**src/rtl/sprite_fetch_sched.sv**
```systemverilog
// Per-pixel scheduler sharing one sprite ROM between P1/P2; optional collide output under SPRITE_COLLIDE_EN.
// Latency: pix_valid 4 cycles after accepted pix_req; throughput one request per 4 cycles.
// Backpressure: none; pix_req while pix_busy is dropped and sets sticky overrun.
module sprite_fetch_sched #(
  parameter int SPR_W       = 41,
  parameter int SPR_H       = 65,
  parameter int NUM_FRAMES  = 4,
  parameter int ANIM_DIV    = 8,
  parameter int ADDR_W      = 14,
  parameter int P1_PRIORITY = 1
) (
  input  logic              Clk,
  input  logic              Reset_n,
  input  logic              pix_req,
  input  logic [9:0]        DrawX,
  input  logic [9:0]        DrawY,
  input  logic [9:0]        p1_x,
  input  logic [9:0]        p1_y,
  input  logic [9:0]        p2_x,
  input  logic [9:0]        p2_y,
  input  logic              p1_flip,
  input  logic              p2_flip,
  input  logic              p1_anim_en,
  input  logic              p2_anim_en,
  input  logic              frame_tick,
  output logic              rom_rd,
  output logic [ADDR_W-1:0] rom_addr,
  input  logic [3:0]        rom_data,
  output logic              pix_busy,
  output logic              pix_valid,
  output logic              pixel_on,
  output logic [3:0]        lut_idx,
  output logic              overrun,
  output logic [1:0]        p1_frame,
  output logic [1:0]        p2_frame
`ifdef SPRITE_COLLIDE_EN
  ,
  output logic              collide
`endif
);

  localparam int DIV_W = (ANIM_DIV > 1) ? $clog2(ANIM_DIV) : 1;

  typedef enum logic [1:0] {IDLE, F1, F2, RES} state_t;

  state_t            state, state_nxt;
  logic              hit1_q, hit2_q;
  logic [ADDR_W-1:0] off1_q, off2_q;
  logic [3:0]        d1_q, d2, res_idx;
  logic [DIV_W-1:0]  p1_div, p2_div;

  // End coordinates carry an extra bit so sprites near 1023 do not wrap.
  function automatic logic hit_f(input logic [9:0] dx, input logic [9:0] dy,
                                 input logic [9:0] px, input logic [9:0] py);
    logic [10:0] x_end, y_end;
    x_end = {1'b0, px} + 11'(SPR_W);
    y_end = {1'b0, py} + 11'(SPR_H);
    return (dx >= px) && ({1'b0, dx} < x_end) && (dy >= py) && ({1'b0, dy} < y_end);
  endfunction

  function automatic logic [ADDR_W-1:0] off_f(input logic [9:0] dx, input logic [9:0] dy,
                                              input logic [9:0] px, input logic [9:0] py,
                                              input logic flip);
    logic [9:0] col, row;
    col = dx - px;
    row = dy - py;
    if (flip) col = 10'(SPR_W - 1) - col;
    return ADDR_W'(row) * ADDR_W'(SPR_W) + ADDR_W'(col);
  endfunction

  function automatic logic [ADDR_W-1:0] base_f(input logic [1:0] fr);
    return ADDR_W'(fr) * ADDR_W'(SPR_W * SPR_H);
  endfunction

  always_ff @(posedge Clk or negedge Reset_n) begin
    if (!Reset_n) state <= IDLE;
    else          state <= state_nxt;
  end

  // Frame base is added at issue time so a tick mid-request affects only later reads.
  always_comb begin
    state_nxt = state;
    rom_rd    = 1'b0;
    rom_addr  = '0;
    case (state)
      IDLE: if (pix_req) state_nxt = F1;
      F1: begin
        if (hit1_q) begin
          rom_rd   = 1'b1;
          rom_addr = base_f(p1_frame) + off1_q;
        end
        state_nxt = F2;
      end
      F2: begin
        if (hit2_q) begin
          rom_rd   = 1'b1;
          rom_addr = base_f(p2_frame) + off2_q;
        end
        state_nxt = RES;
      end
      RES:     state_nxt = IDLE;
      default: state_nxt = IDLE;
    endcase
  end

  assign pix_busy = (state != IDLE);

  always_comb begin
    d2      = hit2_q ? rom_data : 4'd0;
    res_idx = d2;
    if (d1_q != 4'd0 && d2 != 4'd0) res_idx = (P1_PRIORITY != 0) ? d1_q : d2;
    else if (d1_q != 4'd0)          res_idx = d1_q;
  end

  always_ff @(posedge Clk or negedge Reset_n) begin
    if (!Reset_n) begin
      hit1_q    <= 1'b0;
      hit2_q    <= 1'b0;
      off1_q    <= '0;
      off2_q    <= '0;
      d1_q      <= 4'd0;
      lut_idx   <= 4'd0;
      pixel_on  <= 1'b0;
      pix_valid <= 1'b0;
      overrun   <= 1'b0;
    end else begin
      pix_valid <= 1'b0;
      if (pix_req && state != IDLE) overrun <= 1'b1;
      case (state)
        IDLE: if (pix_req) begin
          hit1_q <= hit_f(DrawX, DrawY, p1_x, p1_y);
          hit2_q <= hit_f(DrawX, DrawY, p2_x, p2_y);
          off1_q <= off_f(DrawX, DrawY, p1_x, p1_y, p1_flip);
          off2_q <= off_f(DrawX, DrawY, p2_x, p2_y, p2_flip);
        end
        F2: d1_q <= hit1_q ? rom_data : 4'd0;
        RES: begin
          lut_idx   <= res_idx;
          pixel_on  <= (res_idx != 4'd0);
          pix_valid <= 1'b1;
        end
        default: ;
      endcase
    end
  end

  always_ff @(posedge Clk or negedge Reset_n) begin
    if (!Reset_n) begin
      p1_div   <= '0;
      p1_frame <= 2'd0;
    end else if (frame_tick) begin
      if (!p1_anim_en) begin
        p1_div   <= '0;
        p1_frame <= 2'd0;
      end else if (p1_div == DIV_W'(ANIM_DIV - 1)) begin
        p1_div   <= '0;
        p1_frame <= (p1_frame == 2'(NUM_FRAMES - 1)) ? 2'd0 : p1_frame + 2'd1;
      end else begin
        p1_div   <= p1_div + DIV_W'(1);
      end
    end
  end

  always_ff @(posedge Clk or negedge Reset_n) begin
    if (!Reset_n) begin
      p2_div   <= '0;
      p2_frame <= 2'd0;
    end else if (frame_tick) begin
      if (!p2_anim_en) begin
        p2_div   <= '0;
        p2_frame <= 2'd0;
      end else if (p2_div == DIV_W'(ANIM_DIV - 1)) begin
        p2_div   <= '0;
        p2_frame <= (p2_frame == 2'(NUM_FRAMES - 1)) ? 2'd0 : p2_frame + 2'd1;
      end else begin
        p2_div   <= p2_div + DIV_W'(1);
      end
    end
  end

`ifdef SPRITE_COLLIDE_EN
  // A collision in RES outranks a simultaneous frame_tick clear.
  always_ff @(posedge Clk or negedge Reset_n) begin
    if (!Reset_n)                                          collide <= 1'b0;
    else if (state == RES && d1_q != 4'd0 && d2 != 4'd0)   collide <= 1'b1;
    else if (frame_tick)                                   collide <= 1'b0;
  end
`endif

endmodule

```
**config.mk**
```make
export PLATFORM = ihp-sg13g2
export DESIGN_NAME = sprite_fetch_sched
export DESIGN_NICKNAME = d
export VERILOG_FILES = /design/src/rtl/sprite_fetch_sched.sv
export SDC_FILE = /design/constraint.sdc
export NUM_CORES = 1
export LEC_CHECK = 0
export ABC_AREA = 1
export BUFFER_PORTS_ARGS = -buffer_cell sg13g2_buf_2
export CAP_MARGIN = 5
export CORE_AREA = 20 20 169 172
export CTS_CLUSTER_SIZE = 4
export DETAILED_ROUTE_END_ITERATION = 8
export DIE_AREA = 0 0 189 192
export PLACE_DENSITY = 0.94
export RECOVER_POWER = 100
export SETUP_SLACK_MARGIN = 0.1
export SYNTH_ARGS = -nofsm -noshare
export SYNTH_HDL_FRONTEND = slang
export SYNTH_SLANG_ARGS = --single-unit
```
**constraint.sdc**
```tcl
create_clock -name Clk -period 8.17 [get_ports Clk]
set_clock_uncertainty 0.15 [all_clocks]
set_input_delay 1.634 -clock Clk [delete_from_list [all_inputs] [get_ports Clk]]
set_output_delay 1.634 -clock Clk [all_outputs]
set_load 0.005 [all_outputs]
```
; ---- After elaboration in Yosys (flattened, before gate mapping)
; Index checks and enable logic that the tools add are counted.
[word_totals]
regBits = 53
[op_classes]
n_addsub = 18
multipliers = 4
order_cmp = 8
muxes = 29
n_eq_ne = 10
reduce_logical = 16
[op_table]
columns = operator, n
row1 = $mux W10, 6
row2 = $lt A10 B11 Y1, 4
row3 = $ge A10 B10 Y1, 4
row4 = $sub A10 B10 Y10, 4
row5 = $add A14 B10 Y14, 2
row6 = $add A14 B14 Y14, 2
row7 = $mul A10 B6 Y14 const B, 2
row8 = $mul A2 B12 Y14 const B, 2
row9 = $mux W14, 2
row10 = $pmux W14 S2, 1
row11 = $add A10 B6 Y11 const B, 2
row12 = $add A10 B7 Y11 const B, 2
row13 = $sub A6 B10 Y10 const A, 2
row14 = $mux W4, 4
row15 = $mux W2, 7
row16 = $mux W3, 4
row17 = $reduce_bool A4 Y1, 3
row18 = $eq A2 B2 Y1 const B, 4
row19 = $logic_and A1 B1 Y1, 8
row20 = $pmux W2 S4, 1
row21 = $add A3 B1 Y3 const B, 2
row22 = $eq A3 B3 Y1 const B, 2
row23 = $reduce_and A2 Y1, 3
row24 = $add A2 B1 Y2 const B, 2
row25 = other kinds (7), 10

; ---- Logic depth before layout (Yosys ltp)
; Gate-level depths: netlist of run 1.
[logic_depth]
ltp_word = 6
ltp_mapped = 36
mapped_depth_nobuf = 35

; ---- Worst setup path before layout of run 1
; OpenSTA, ideal clock, no wires.
[synth_timing]
path_kind = input -> register
startpoint = in p2_y[0]
endpoint = reg off2_q[12]
arrival_ns = 3.664
cell_stages = 23
setup_slack_ns = 4.239
setup_time_ns = 0.117
cell_sequence = inv_1 > nor2_2 > inv_1 > a21oi_1 > xnor2_1 > xnor2_1 > nand3_1 > nand2_1 > xor2_1 > xor2_1 > nor2_1 > o21ai_1 > a21oi_1 > o21ai_1 > nand2_2 > nand3_1 > nand3_1 > nand2_2 > nand2_2 > nand2b_1 > nand2b_1 > nand3_1 > nand2_1
[synth_via]
elab_chain_len = 3
[synth_lines]
columns = element, line_no
row1 = "start, declared", 20  ; input logic [9:0] p2_y,
row2 = $sub A10 B10 Y10, 66  ; row = dy - py;
row3 = $mul A10 B6 Y14, 68  ; return ADDR_W'(row) * ADDR_W'(SPR_W) + ADDR_W'(col);
row4 = $add A14 B10 Y14, 68
row5 = "end signal, assigned", 134  ; off2_q <= off_f(DrawX, DrawY, p2_x, p2_y, p2_flip);
row6 = "end, declared", 48  ; logic [ADDR_W-1:0] off1_q, off2_q;
; Every way passes these cells.
; A chain may end at the register's enable or synchronous reset.

; ---- Worst setup path after layout of run 1
[layout_timing]
startpoint = reg p2_frame[1]
endpoint = out rom_addr[13]
[layout_via]
elab_chain_len = 4
[layout_lines]
columns = element, line_no
row1 = "start, declared", 35  ; output logic [1:0] p2_frame
row2 = "start signal, assigned", 174  ; p2_frame <= (p2_frame == 2'(NUM_FRAMES - 1)) ? 2'd0 : p2_frame + 2'd1;
row3 = $mul A2 B12 Y14, 72  ; return ADDR_W'(fr) * ADDR_W'(SPR_W * SPR_H);
row4 = $add A14 B14 Y14, 97  ; rom_addr = base_f(p2_frame) + off2_q;
row5 = $mux W14, 95  ; if (hit2_q) begin
row6 = $pmux W14 S2, 85  ; case (state)
row7 = "end, declared", 27  ; output logic [ADDR_W-1:0] rom_addr,
; Every way passes these cells.

==> results list, run 1 <==
* Horiz. Die Dim: around 190 µm
- Row generation in the floorplan step produced 39 rows.
- In this run the worst path has a maximum fanout of 7.
- Setup repair after global routing left no endpoint under its margin.
* CTS tree: done
* CP endpoint kind: output pin
- Cts bufs inserted: 9
* Pwr/cell area: about 110 nW/µm²
- Fin Setup TNS: 0 ns
- After detailed routing, the total wire length is around 30000 µm.
- The pre-antenna-repair detailed-routing pass consisted of 4 iterations.
* Worst relative slew slack: 0.833
- Number of nets in the finished design: about 1600
* Post-route DRC: 0
* Combined area of the multi-input logic cells: 10500 µm²
- Final critical delay including setup and external delays: 4.51 ns
- The slowest stage of the critical path is the dfrbpq_1 cell.
- Die height: about 190 µm
- Routed len/inst: a little under 20 µm
- Crit path largest cell delay: 0.30 ns
- Clock root cell: buf_8
- Arrival time of the worst setup path: 2.72 ns
- Ports: between 90 and 100
- After synthesis the netlist holds a flip-flop and latch count of 53.
- Summing all flip-flop and latch instances after layout gives ~2600 µm².
- Kind of start point of the critical path: register
- The final count of hold timing violations came to 0.
- The cell area that synthesis handed to floorplanning was 14600 µm².
* Cell class contributing the biggest share of worst-path delay: simple AND/OR/NAND/NOR gates
* Average vias per placed instance: between 5 and 6
* Remaining global-route overflow: 0
- Once detailed placement completed, the half-perimeter wirelength came to approximately 27000 µm.
- The H-tree was split into 3 levels.
- Detail Route Metal3 WL: roughly 13000 µm
- Worst path cell trace: xor2_1 -> inv_1 -> nor2_1 -> inv_1 -> a21oi_1 -> inv_1 -> nor2_1 -> nand2_1 -> o21ai_1 -> nand2_1 -> nand3_1 -> nand2_1 -> o21ai_1 -> nand2_1 -> o21ai_1 -> nand2_1 -> nor2_1 -> inv_1 -> o21ai_1 -> nand2_1 -> nand3_1 -> nand3b_1 -> o21ai_1 -> buf_1
- The share of the Yosys chip area taken by registers is 0.178.
- In this run, the number of DRC markers left after iteration 0 of detailed routing was between 500 and 600.
- Across the placement rows, the number of tap cells is 0.
* Number of global-route vias before repair: about 8500
- Overall power consumption after layout is estimated at roughly 1.7 mW.
- Static timing analysis puts the maximum clock frequency at between 0.2 and 0.25 GHz.
- Initial antenna violation count: 0
* Cell taking the most area after synthesis: dfrbpq_1
* Yosys warns: 1
- For this run, the share of the core covered by cells in the final layout is 0.711.
- IR analysis of the VDD net gives a maximum drop of approximately 4700 µV.
- Hold_buf cts: 0
- The flow ran to the end, and the final reports show no timing, DRC or antenna violations.
* Cell occurring most often along the worst timing path: nand2_1
- The tool flagged a number of max-cap violations equal to 0.
- Max-fanout violation count: 0
- Post-CTS setup buffer count: 0
- In this run the remaining antenna-violating nets after routing total 0.
- Inst Count DP: 1547
* Ant. Diodes: 0
- Min Hold Slack: around 0.14 ns
- Dominant cells by area after synthesis: dfrbpq_1 18%, nand2_1 15%, nand3_1 9.3%, xnor2_1 9.2%, nor2_1 8.8%
- Signed area change from the synthesized netlist to the final layout: 6.86%
- For this configuration, the core starts out at a cell density of 0.665.
- Of the available clock period, the critical path in the final layout requires 0.552.
- Layout filler cell count: 1180
* Total Die Area: between 30000 and 40000 µm²
- The number of buffers and inverters on the critical path is 5.
- Post-CTS repair changed the size of 0 cells.
* Count of buffers inserted at the top-level ports: between 90 and 100
* DRT Metal2 WL: approximately 15000 µm
- Number of distinct library cells after synthesis: 31
* Crit Path Category: reg -> out
* Share of final-layout standard cells stronger than drive strength 1: 0.0661
- Synth top area share: 0.178
- Total number of vias: 9029
* # clock sinks: 53
- Path category of the worst min-delay check: reg -> reg
- The analysis attributes to cell leakage a power of between 400 and 500 nW.
* Clk Latency, worst-skew pair: approximately 0.18 ns
* Total GRT Usage: 0.113
- Pins Over Slew Limit: 0
- In this run the standard cell core region covers approximately 22000 µm².
- Pin count of the biggest net entering global routing: 9
- At the worst endpoint, the required time is approximately 6.4 ns.
- The number of nets handed over by synthesis was 1518.
- CTS clock-pin slew for the worst setup and hold paths: ~0.030 ns
- The first global-routing pass estimated 49600 µm of wire.
- Final weighted congestion in routability-driven placement: 0.581
- In this run the mean area of a mapped cell was just over 10 µm².
- Summed over all nets, wire length on Metal4 after detailed routing comes to ~2200 µm.
- Slew at the pin with the worst max-slew slack: between 0.4 and 0.5 ns
- Setup violations remaining at the end of the flow were counted as 0.
- Excluding fillers, the count of instances in the completed layout stands at 1559.
- Clock Tree Buf Depth: 2
* Synthesized instance count: around 1400
## worst register-to-register path: cells and delay by family (launching register included)
family                 cells  stage delay [ns]
buffers and inverters      5             0.92
and+or+nand+nor            3             0.55
AOI/OAI and AO/OA          1             0.06
DFF                        1             0.18
## final cells by class
class,instances,area share
multi-input combinational,1141,0.674
sequential,53,0.166
inverter,232,0.0815
timing repair buffer,121,0.0635
clock buffer,9,0.0136
clock inverter,3,0.00105
## where the power goes
group / internal, mW / switching (mW) / total (mW)
sequential: 0.486 / 0.0546 / 0.540
clock: 0.0821 / 0.0610 / 0.143
combinational: 0.430 / 0.632 / 1.06
## synth_stat cells, drive strengths merged
master	count
xnor2	93
nand4	6
and3	1
inv	232
a21o	10
dfrbpq	53
nand2	336
nand3b	14
nor4	3
a22oi	8
a21oi	90
nor2	183
xor2	57
o21ai	87
a221oi	3
nand2b	56
nor2b	24
mux2	5
nor3	6
nand3	150
or2	4
buf	20
and2	5
## flip-flops by register name, indices dropped and copies added (netlist names)
signal     count
p2_frame       2
lut_idx        4
pix_valid      1
d1_q           4
pixel_on       1
off2_q        14
state          2
p2_div         3
hit2_q         1
hit1_q         1
p1_frame       2
overrun        1
off1_q        14
p1_div         3
## cell usage in the layout (no fill, tap or decap), drive strengths merged, types with 4 or more instances in the layout
master,netlist,routed
nand2,336,336
inv,232,235
nor2,183,183
nand3,150,150
buf,20,130
xnor2,93,93
a21oi,90,90
o21ai,87,87
xor2,57,57
nand2b,56,56
dfrbpq,53,53
nor2b,24,24
nand3b,14,14
a21o,10,10
a22oi,8,8
nor3,6,6
nand4,6,6
mux2,5,5
and2,5,5
or2,4,4
## path summary, 6_finish.rpt
path / from / endpoint / slack, ns / depth (start not counted)
hold reg to reg: p1_div[1]$_DFFE_PN0P_ / p1_div[1]$_DFFE_PN0P_ / 0.14 / 2
min in group asynchronous: Reset_n / off2_q[12]$_DFFE_PN0P_ / 1.61 / 1
max in group asynchronous: Reset_n / lut_idx[2]$_DFFE_PN0P_ / 5.34 / 5
hold / removal: p1_div[1]$_DFFE_PN0P_ / p1_div[1]$_DFFE_PN0P_ / 0.14 / 2
setup / recovery: p2_frame[1]$_DFFE_PN0P_ / rom_addr[13] / 3.66 / 24
setup reg to reg: state[1]$_DFFE_PN0P_ / off2_q[11]$_DFFE_PN0P_ / 6.18 / 9
## layer usage
layer   part of all wire  global-route usage
Metal5           0.00079                   0
Metal4             0.073             0.00312
Metal3              0.42               0.165
Metal2              0.51               0.300
## metrics by stage
stage | setup WS [ns] | area (µm²)
3_5_place_dp | 3.71 | 15500
4_1_cts | 3.67 | 15700
6_report | 3.66 | 15600
2_1_floorplan | 4.24 | 14600
3_3_place_gp | 3.81 | 15500
5_1_grt | 3.26 | 15600
## cell families (layout without fill, tap and decap cells)
group,Yosys count,count (layout),share of synthesized area
flip-flops,53,53,0.178
XOR/XNOR,150,150,0.149
AND/OR/NAND/NOR,788,788,0.440
AO/OA/AOI/OAI,198,198,0.128
buffers and inverters,252,365,0.0987
multiplexers,5,5,0.00622
Power figures use the tool's default switching activity.
==> run 2, diff against run 1 <==
CORE_AREA = 20 20 174 177   (was 20 20 169 172)
DIE_AREA = 0 0 194 197   (was 0 0 189 192)
PLACE_DENSITY = 0.89   (was 0.94)
clock period = 4.6 ns   (was 8.17 ns; I/O delays follow)
==> results list, run 2 (same netlist as run 1, synthesis figures left out) <==
* Max-capacitance violation count: 0
- The worst setup path is captured at an output pin.
- Post-CTS setup buffer count: 0
- Number of detailed-routing iterations run before antenna repair: 4
- The area growth from synthesis to layout is 6.91%.
- Deepest level of the CTS H-tree: 3
- # clock sinks: 53
* Pins Over Slew Limit: 0
* Slew at the pin with the worst max-slew slack: ~0.33 ns
* Launch point of the worst hold path: overrun$_DFFE_PN0P_
- Core Area: 23200 µm²
* Number of nets in the finished design: around 1600
- In this run, CTS created clock tree buffers numbering 9.
- The worst pin sits at a relative slew slack of 0.868.
* Final setup violating endpoints: 0
- After detailed placement, the total cell area comes to ~15000 µm².
* Number of global-route vias before repair: 8378
- In this run, post-CTS repair resized a total of 0 instances.
- Timing-limited maximum frequency: about 0.26 GHz
- In this run the count of I/O pins placed on the die edge is 99.
- After detailed routing, the number of vias per cell comes to around 5.7.
- Arrival time of the worst setup path: 2.72 ns
- Sum of net half-perimeters after detailed placement: 26600 µm
- With fillers left out, the area of the finished cells amounts to between 15000 and 20000 µm².
- Remaining global-route overflow: 0
- Tapcell Cnt: 0
- 0 antenna diodes ended up in the layout.
- Final critical delay including setup and external delays: around 3.8 ns
- The largest registers in the layout are off1_q: 14 flops, off2_q: 14 flops.
* Part of the cycle the worst path needs: 0.824
- In the final layout, the share of cells above drive strength 1 is 0.0660.
- The initial utilization of the core area, before any placement, comes to 0.629.
* Total GRT Usage: 0.104
- The worst register-to-register path ends at hit2_q$_DFFE_PN0P_.
- Routed len/inst: 19.3 µm
* Outcome: complete, no violations
- The first routing iteration left 525 violations.
- Die height: about 200 µm
* Clock root cell: buf_8
- Setup slack of the worst register-to-register path: ~2.8 ns
- Post-route DRC: 0
* Min Hold Slack: around 0.14 ns
* Clock Tree Buf Depth: 2
* Number of instances on the worst hold path: 1
- Adding up every negative setup slack in the final design gives 0 ns.
- The congestion estimate from routability-driven global placement came to about 0.57.
- Pin count of the biggest net entering global routing: 9
- Layout filler cell count: approximately 1300
* Worst Hold Endpoint: overrun$_DFFE_PN0P_
- Measured in cells, the most critical reg-to-reg path has a length of 7.
- The initial antenna violation count was 0.
* Pwr/cell area: ~200 nW/µm²
- The top cell types in the final layout, fill and taps aside, are 318 x nand2_1, 229 x inv_1, 177 x nor2_1, 150 x nand3_1, 93 x xnor2_1.
- Largest fanout on the critical path: 6
- Count of final hold-check violations: 0
- Path category of the worst min-delay check: reg -> reg
- Summed over all layers, the routed wires come to 30100 µm.
- The die covers ~38000 µm².
- Summing over every cut layer, the via total after detailed routing is approximately 9000.
* Unrepaired setup endpoints after global routing: false
- RR Startpoint: state[1]$_DFFE_PN0P_
- Count of buffers inserted at the top-level ports: 98
* Required time at the endpoint of the critical path: 3.53 ns
* Leakage power figure: 536 nW
- Crit Path Category: reg -> out
* # rows: 40
* Global-route wire length before repair: 48200 µm
- Hold_buf cts: 0
* Worst ir drop on vdd: between 7000 and 8000 µV
- Horiz. Die Dim: around 190 µm
- The library cell used most frequently in the layout, excluding fill and tap cells, is nand2_1.
- CTS tree: done
- The clock reaches the later pin of the worst-skew pair after around 0.17 ns.
- Kind of start point of the critical path: register
- The max-fanout violation count came to 0.
- CTS clock-pin slew for the worst setup and hold paths: roughly 0.030 ns
- After layout, the design draws a total of about 3.1 mW.
- DRT antenna net count: 0
[run 2: cell types whose count changed in the layout (fill, tap and decap cells not counted), sizes merged]
| cell | change |
|---|---|
| buf | +1 |
[run 2: routing by layer]
layer | wire [µm] | track usage | up-vias
Metal1 | - | - | 4805
Metal2 | 15600 | 0.262 | 3815
Metal3 | 12700 | 0.160 | 307
Metal4 | 1730 | 0.00356 | 2
Metal5 | 3 | 0 | -
[run 2: stage by stage]
step	instances	setup slack, ns	utilization
floorplan	1446	1.38	-
global placement	1548	0.994	0.667
detailed placement	1548	0.904	0.667
CTS	1560	0.848	0.677
global route	1560	0.426	0.672
finish	1560	0.810	0.672
[run 2: cell type report]
type	count	area (µm²)	area share
clock inverter	3	16.3	0.00105
timing repair buffer	122	996	0.0638
sequential	53	2600	0.166
multi-input combinational	1141	10500	0.674
inverter	232	1270	0.0816
clock buffer	9	212	0.0136
[run 2: critical path, stage by stage (launching register included)]
cell      delay, ns
dfrbpq_1       0.26
xor2_1         0.15
inv_1          0.06
nor2_1         0.11
nand2_1        0.10
o21ai_1        0.08
nand2_1        0.11
nor2_1         0.13
a221oi_1       0.14
nor2_1         0.12
a21oi_1        0.07
nand2b_1       0.11
nand2_1        0.05
inv_1          0.05
nand2_1        0.04
nand2_1        0.07
nor2_1         0.09
a21o_1         0.10
nand2_1        0.09
nor2_1         0.13
o21ai_1        0.13
nand3_1        0.06
nand2_1        0.06
o21ai_1        0.12
buf_1          0.11
[run 2: worst max-delay path by stage]
stage | endpoint | from | slack, ns
floorplan | off2_q[12]$_DFFE_PN0P_ | p2_y[0] | 1.38
global placement | off2_q[13]$_DFFE_PN0P_ | DrawX[0] | 0.99
detailed placement | off2_q[13]$_DFFE_PN0P_ | p2_y[1] | 0.90
CTS | rom_addr[13] | p1_frame[1]$_DFFE_PN0P_ | 0.85
global route | rom_addr[13] | p1_frame[1]$_DFFE_PN0P_ | 0.43
finish | rom_addr[13] | p1_frame[1]$_DFFE_PN0P_ | 0.81
[run 2: report_power, final]
part / internal (mW) / switching (mW) / total [mW]
combinational: 0.765 / 1.12 / 1.89
sequential: 0.863 / 0.0959 / 0.959
clock: 0.146 / 0.105 / 0.251
==> run 3, diff against run 2 <==
ABC_AREA = 0   (was 1)
CORE_AREA = 20 20 192 195   (was 20 20 174 177)
DIE_AREA = 0 0 212 215   (was 0 0 194 197)
clock period = 3.6 ns   (was 4.6 ns; I/O delays follow)
==> results list, run 3 <==
- The flow ran to the end, but the final reports show violations.
- Violated checks: negative setup slack
- From bottom edge to top edge, the die measures 215 µm.
* Inst Count DP: approximately 1900
* Deepest level of the CTS H-tree: 3
* Final critical delay including setup and external delays: ~3.8 ns
- Of the available clock period, the critical path in the final layout requires 1.06.
- Counting every instance in the synthesized netlist gives 1681.
- The largest single stage delay on the critical path is between 0.2 and 0.3 ns.
* Total GRT Usage: 0.132
- Final setup violating endpoints: 12
- The first global-routing pass estimated 72800 µm of wire.
* Post-layout worst setup margin: -0.222 ns
- In this run the most critical hold path is launched from overrun$_DFFE_PN0P_.
- The first TritonRoute pass finished after 5 iterations.
- Fin Setup TNS: -1.67 ns
* Number of global-route vias before repair: 11800
- Signed area change from the synthesized netlist to the final layout: 17.6%
- Summing all placed instances gives a cell area of 20200 µm².
- DRT antenna net count: 0
- Top Registers: off1_q: 14 flops, off2_q: 14 flops
- Pins Over Slew Limit: 0
- Average vias per placed instance: around 6.6
* Post-synthesis instance area: between 15000 and 20000 µm²
- Arrival time of the worst setup path: around 3.7 ns
- The floorplan has 45 rows.
- Per-instance average area after synthesis: ~11 µm²
- CP endpoint kind: register
- Final Total Pwr: 5.22 mW
- Start point of the critical path: DrawX[1]
* Timing-limited maximum frequency: around 0.26 GHz
- Remaining global-route overflow: 0
- Post-synthesis net count: about 1800
- Entering global routing, the biggest net connects 9 pins.
- The biggest area contributor in the post-synthesis netlist is xnor2_1.
* Layout filler cell count: around 1300
- In the routed design, unresolved DRC markers number 0.
- For the pin with the worst max-slew slack, the measured transition is between 0.3 and 0.4 ns.
* Commonest cells after routing, fill and taps aside: 433 x buf_1, 214 x o21ai_1, 182 x xnor2_1, 163 x nand2_1, 138 x nor2_1
- The region available for standard cell placement spans between 20000 and 30000 µm².
- For this configuration, the core starts out at a cell density of 0.638.
- Of the post-synthesis cell area, the dominant cell type holds 0.142.
- Number of distinct library cells after synthesis: 39
* Sum of net half-perimeters after detailed placement: approximately 36000 µm
- Counting instances in the post-synthesis netlist gives the leading cell types as 214 x o21ai_1, 182 x xnor2_1, 171 x nand2_1.
* Required time at the endpoint of the critical path: roughly 3.5 ns
- Slowest cell on crit path: a221oi_1
* Clock root cell: buf_8
* Register bit total from synthesis: 53
* Wirelength, routed: ~50000 µm
- Post-route cell area: 21900 µm²
- Crit Path Category: in -> reg
- For this block, the initial DRC count from the detailed router was between 1000 and 1500.
- Largest fanout on the critical path: 3
- Total Die Area: between 40000 and 50000 µm²
* Clk Latency, worst-skew pair: about 0.18 ns
- The routed layout has roughly 14000 vias.
- # clock sinks: between 50 and 60
- Count of buffers inserted at the top-level ports: 98
* Final weighted congestion in routability-driven placement: 0.568
- Routed len/inst: approximately 24 µm
- The number of buffers and inverters on the critical path is 24.
- The max-fanout violation count was 0.
- The worst setup path is launched from a primary input.
- Cell occurring most often along the worst timing path: buf_1
- In this run the worst hold path is classified as reg -> reg.
- Pin placement for this block handled slightly below 100 I/O pins.
* Number of instances on the worst hold path: 1
- The number of clock buffers added by TritonCTS is 9.
- Share of final-layout standard cells stronger than drive strength 1: 0.107
- The number of cells on the worst reg-to-reg path is 6.
- The net count of the finished layout is between 2000 and 2500.
* Pwr/cell area: 238 nW/µm²
- Worst relative slew slack: 0.879
* Most common cell after layout, fill and taps aside: buf_1
* Ant. Diodes: 0
- Cell class contributing the biggest share of worst-path delay: buffers and inverters
* RR Startpoint: state[1]$_DFFE_PN0P_
- Post-route insts no fill: 2069
- In this run the static leakage power is just over 600 nW.
- Initial antenna violation count: 0
- Yosys instantiated no cell more often than o21ai_1.
- CTS tree: done
- Ranked by total cell area, the synthesized netlist is headed by xnor2_1 14%, dfrbpq_1 14%, o21ai_1 10%, nand2_1 6.7%, nor2_1 5.7%.
* Count of final hold-check violations: 0
- The design received a total of 0 well taps at floorplan.
* Yosys warns: 1
- For this design, the CTS-stage hold fixing added 0 buffers.
* CP Depth: 35
- From left edge to right edge, the die measures about 210 µm.
- Clock Tree Buf Depth: 2
- After clock tree synthesis, the clock-pin slew on the worst setup and hold paths is about 0.03 ns.
- Worst ir drop on vdd: 9680 µV
- Setup repair after global routing could not meet its margin everywhere.
- Sequential-to-total area share from yosys stat: 0.139
* Max-capacitance violation count: 0
* Prevailing post-synth register cell: dfrbpq_1
run 3: routing by layer:
metal	vias to the layer above	routed length (µm)	global-route usage
Metal1	6439	-	-
Metal2	6008	22800	0.350
Metal3	1130	18800	0.180
Metal4	6	7310	0.0235
Metal5	-	14	0
run 3: through the flow:
step | utilization | setup WS [ns] | hold slack, ns
global route | 0.751 | -0.402 | 0.159
global placement | 0.690 | -0.0756 | 0.122
CTS | 0.728 | 0.0790 | 0.137
detailed placement | 0.690 | -0.231 | 0.129
finish | 0.751 | -0.222 | 0.134
floorplan | - | -0.170 | 0.120
run 3: timing repair:
action,in CTS,in global routing
pin swaps,57,84
gates resized for setup,33,65
setup buffers,92,57
setup endpoints to repair,8,18
run 3: logic make-up after synthesis:
kind of cell / share of synthesized area
simple gates: 0.317
compound gates: 0.233
buf+inv: 0.120
xor+xnor: 0.174
flops: 0.139
mux: 0.0165
run 3: final timing paths:
kind	to	slack (ns)
setup / recovery	off2_q[6]$_DFFE_PN0P_	-0.22
hold / removal	overrun$_DFFE_PN0P_	0.13
setup reg to reg	off2_q[11]$_DFFE_PN0P_	2.04
hold reg to reg	overrun$_DFFE_PN0P_	0.13
max in group asynchronous	off1_q[8]$_DFFE_PN0P_	1.78
min in group asynchronous	p1_frame[0]$_DFFE_PN0P_	0.76
run 3: area by class of cell:
type                    instances  area (µm²)  area share
clock buffers                   9         212     0.00968
clock inverters                 3        16.3    0.000744
inverters                      68         374      0.0170
multi-input cells            1355       14000       0.636
flip-flops and latches         53        2610       0.119
repair buffers                581        4770       0.217
run 3: report_power, final:
group	internal [mW]	switching [mW]
sequential	1.09	0.156
combinational	1.66	1.97
clock	0.186	0.147
total	2.94	2.28
run 3: worst reg2reg max path: stages (launching register included):
cell	delay [ns]
dfrbpq_1	0.22
nor2_1	0.12
nand2_1	0.26
buf_1	0.19
buf_1	0.18
buf_1	0.18
o21ai_1	0.13
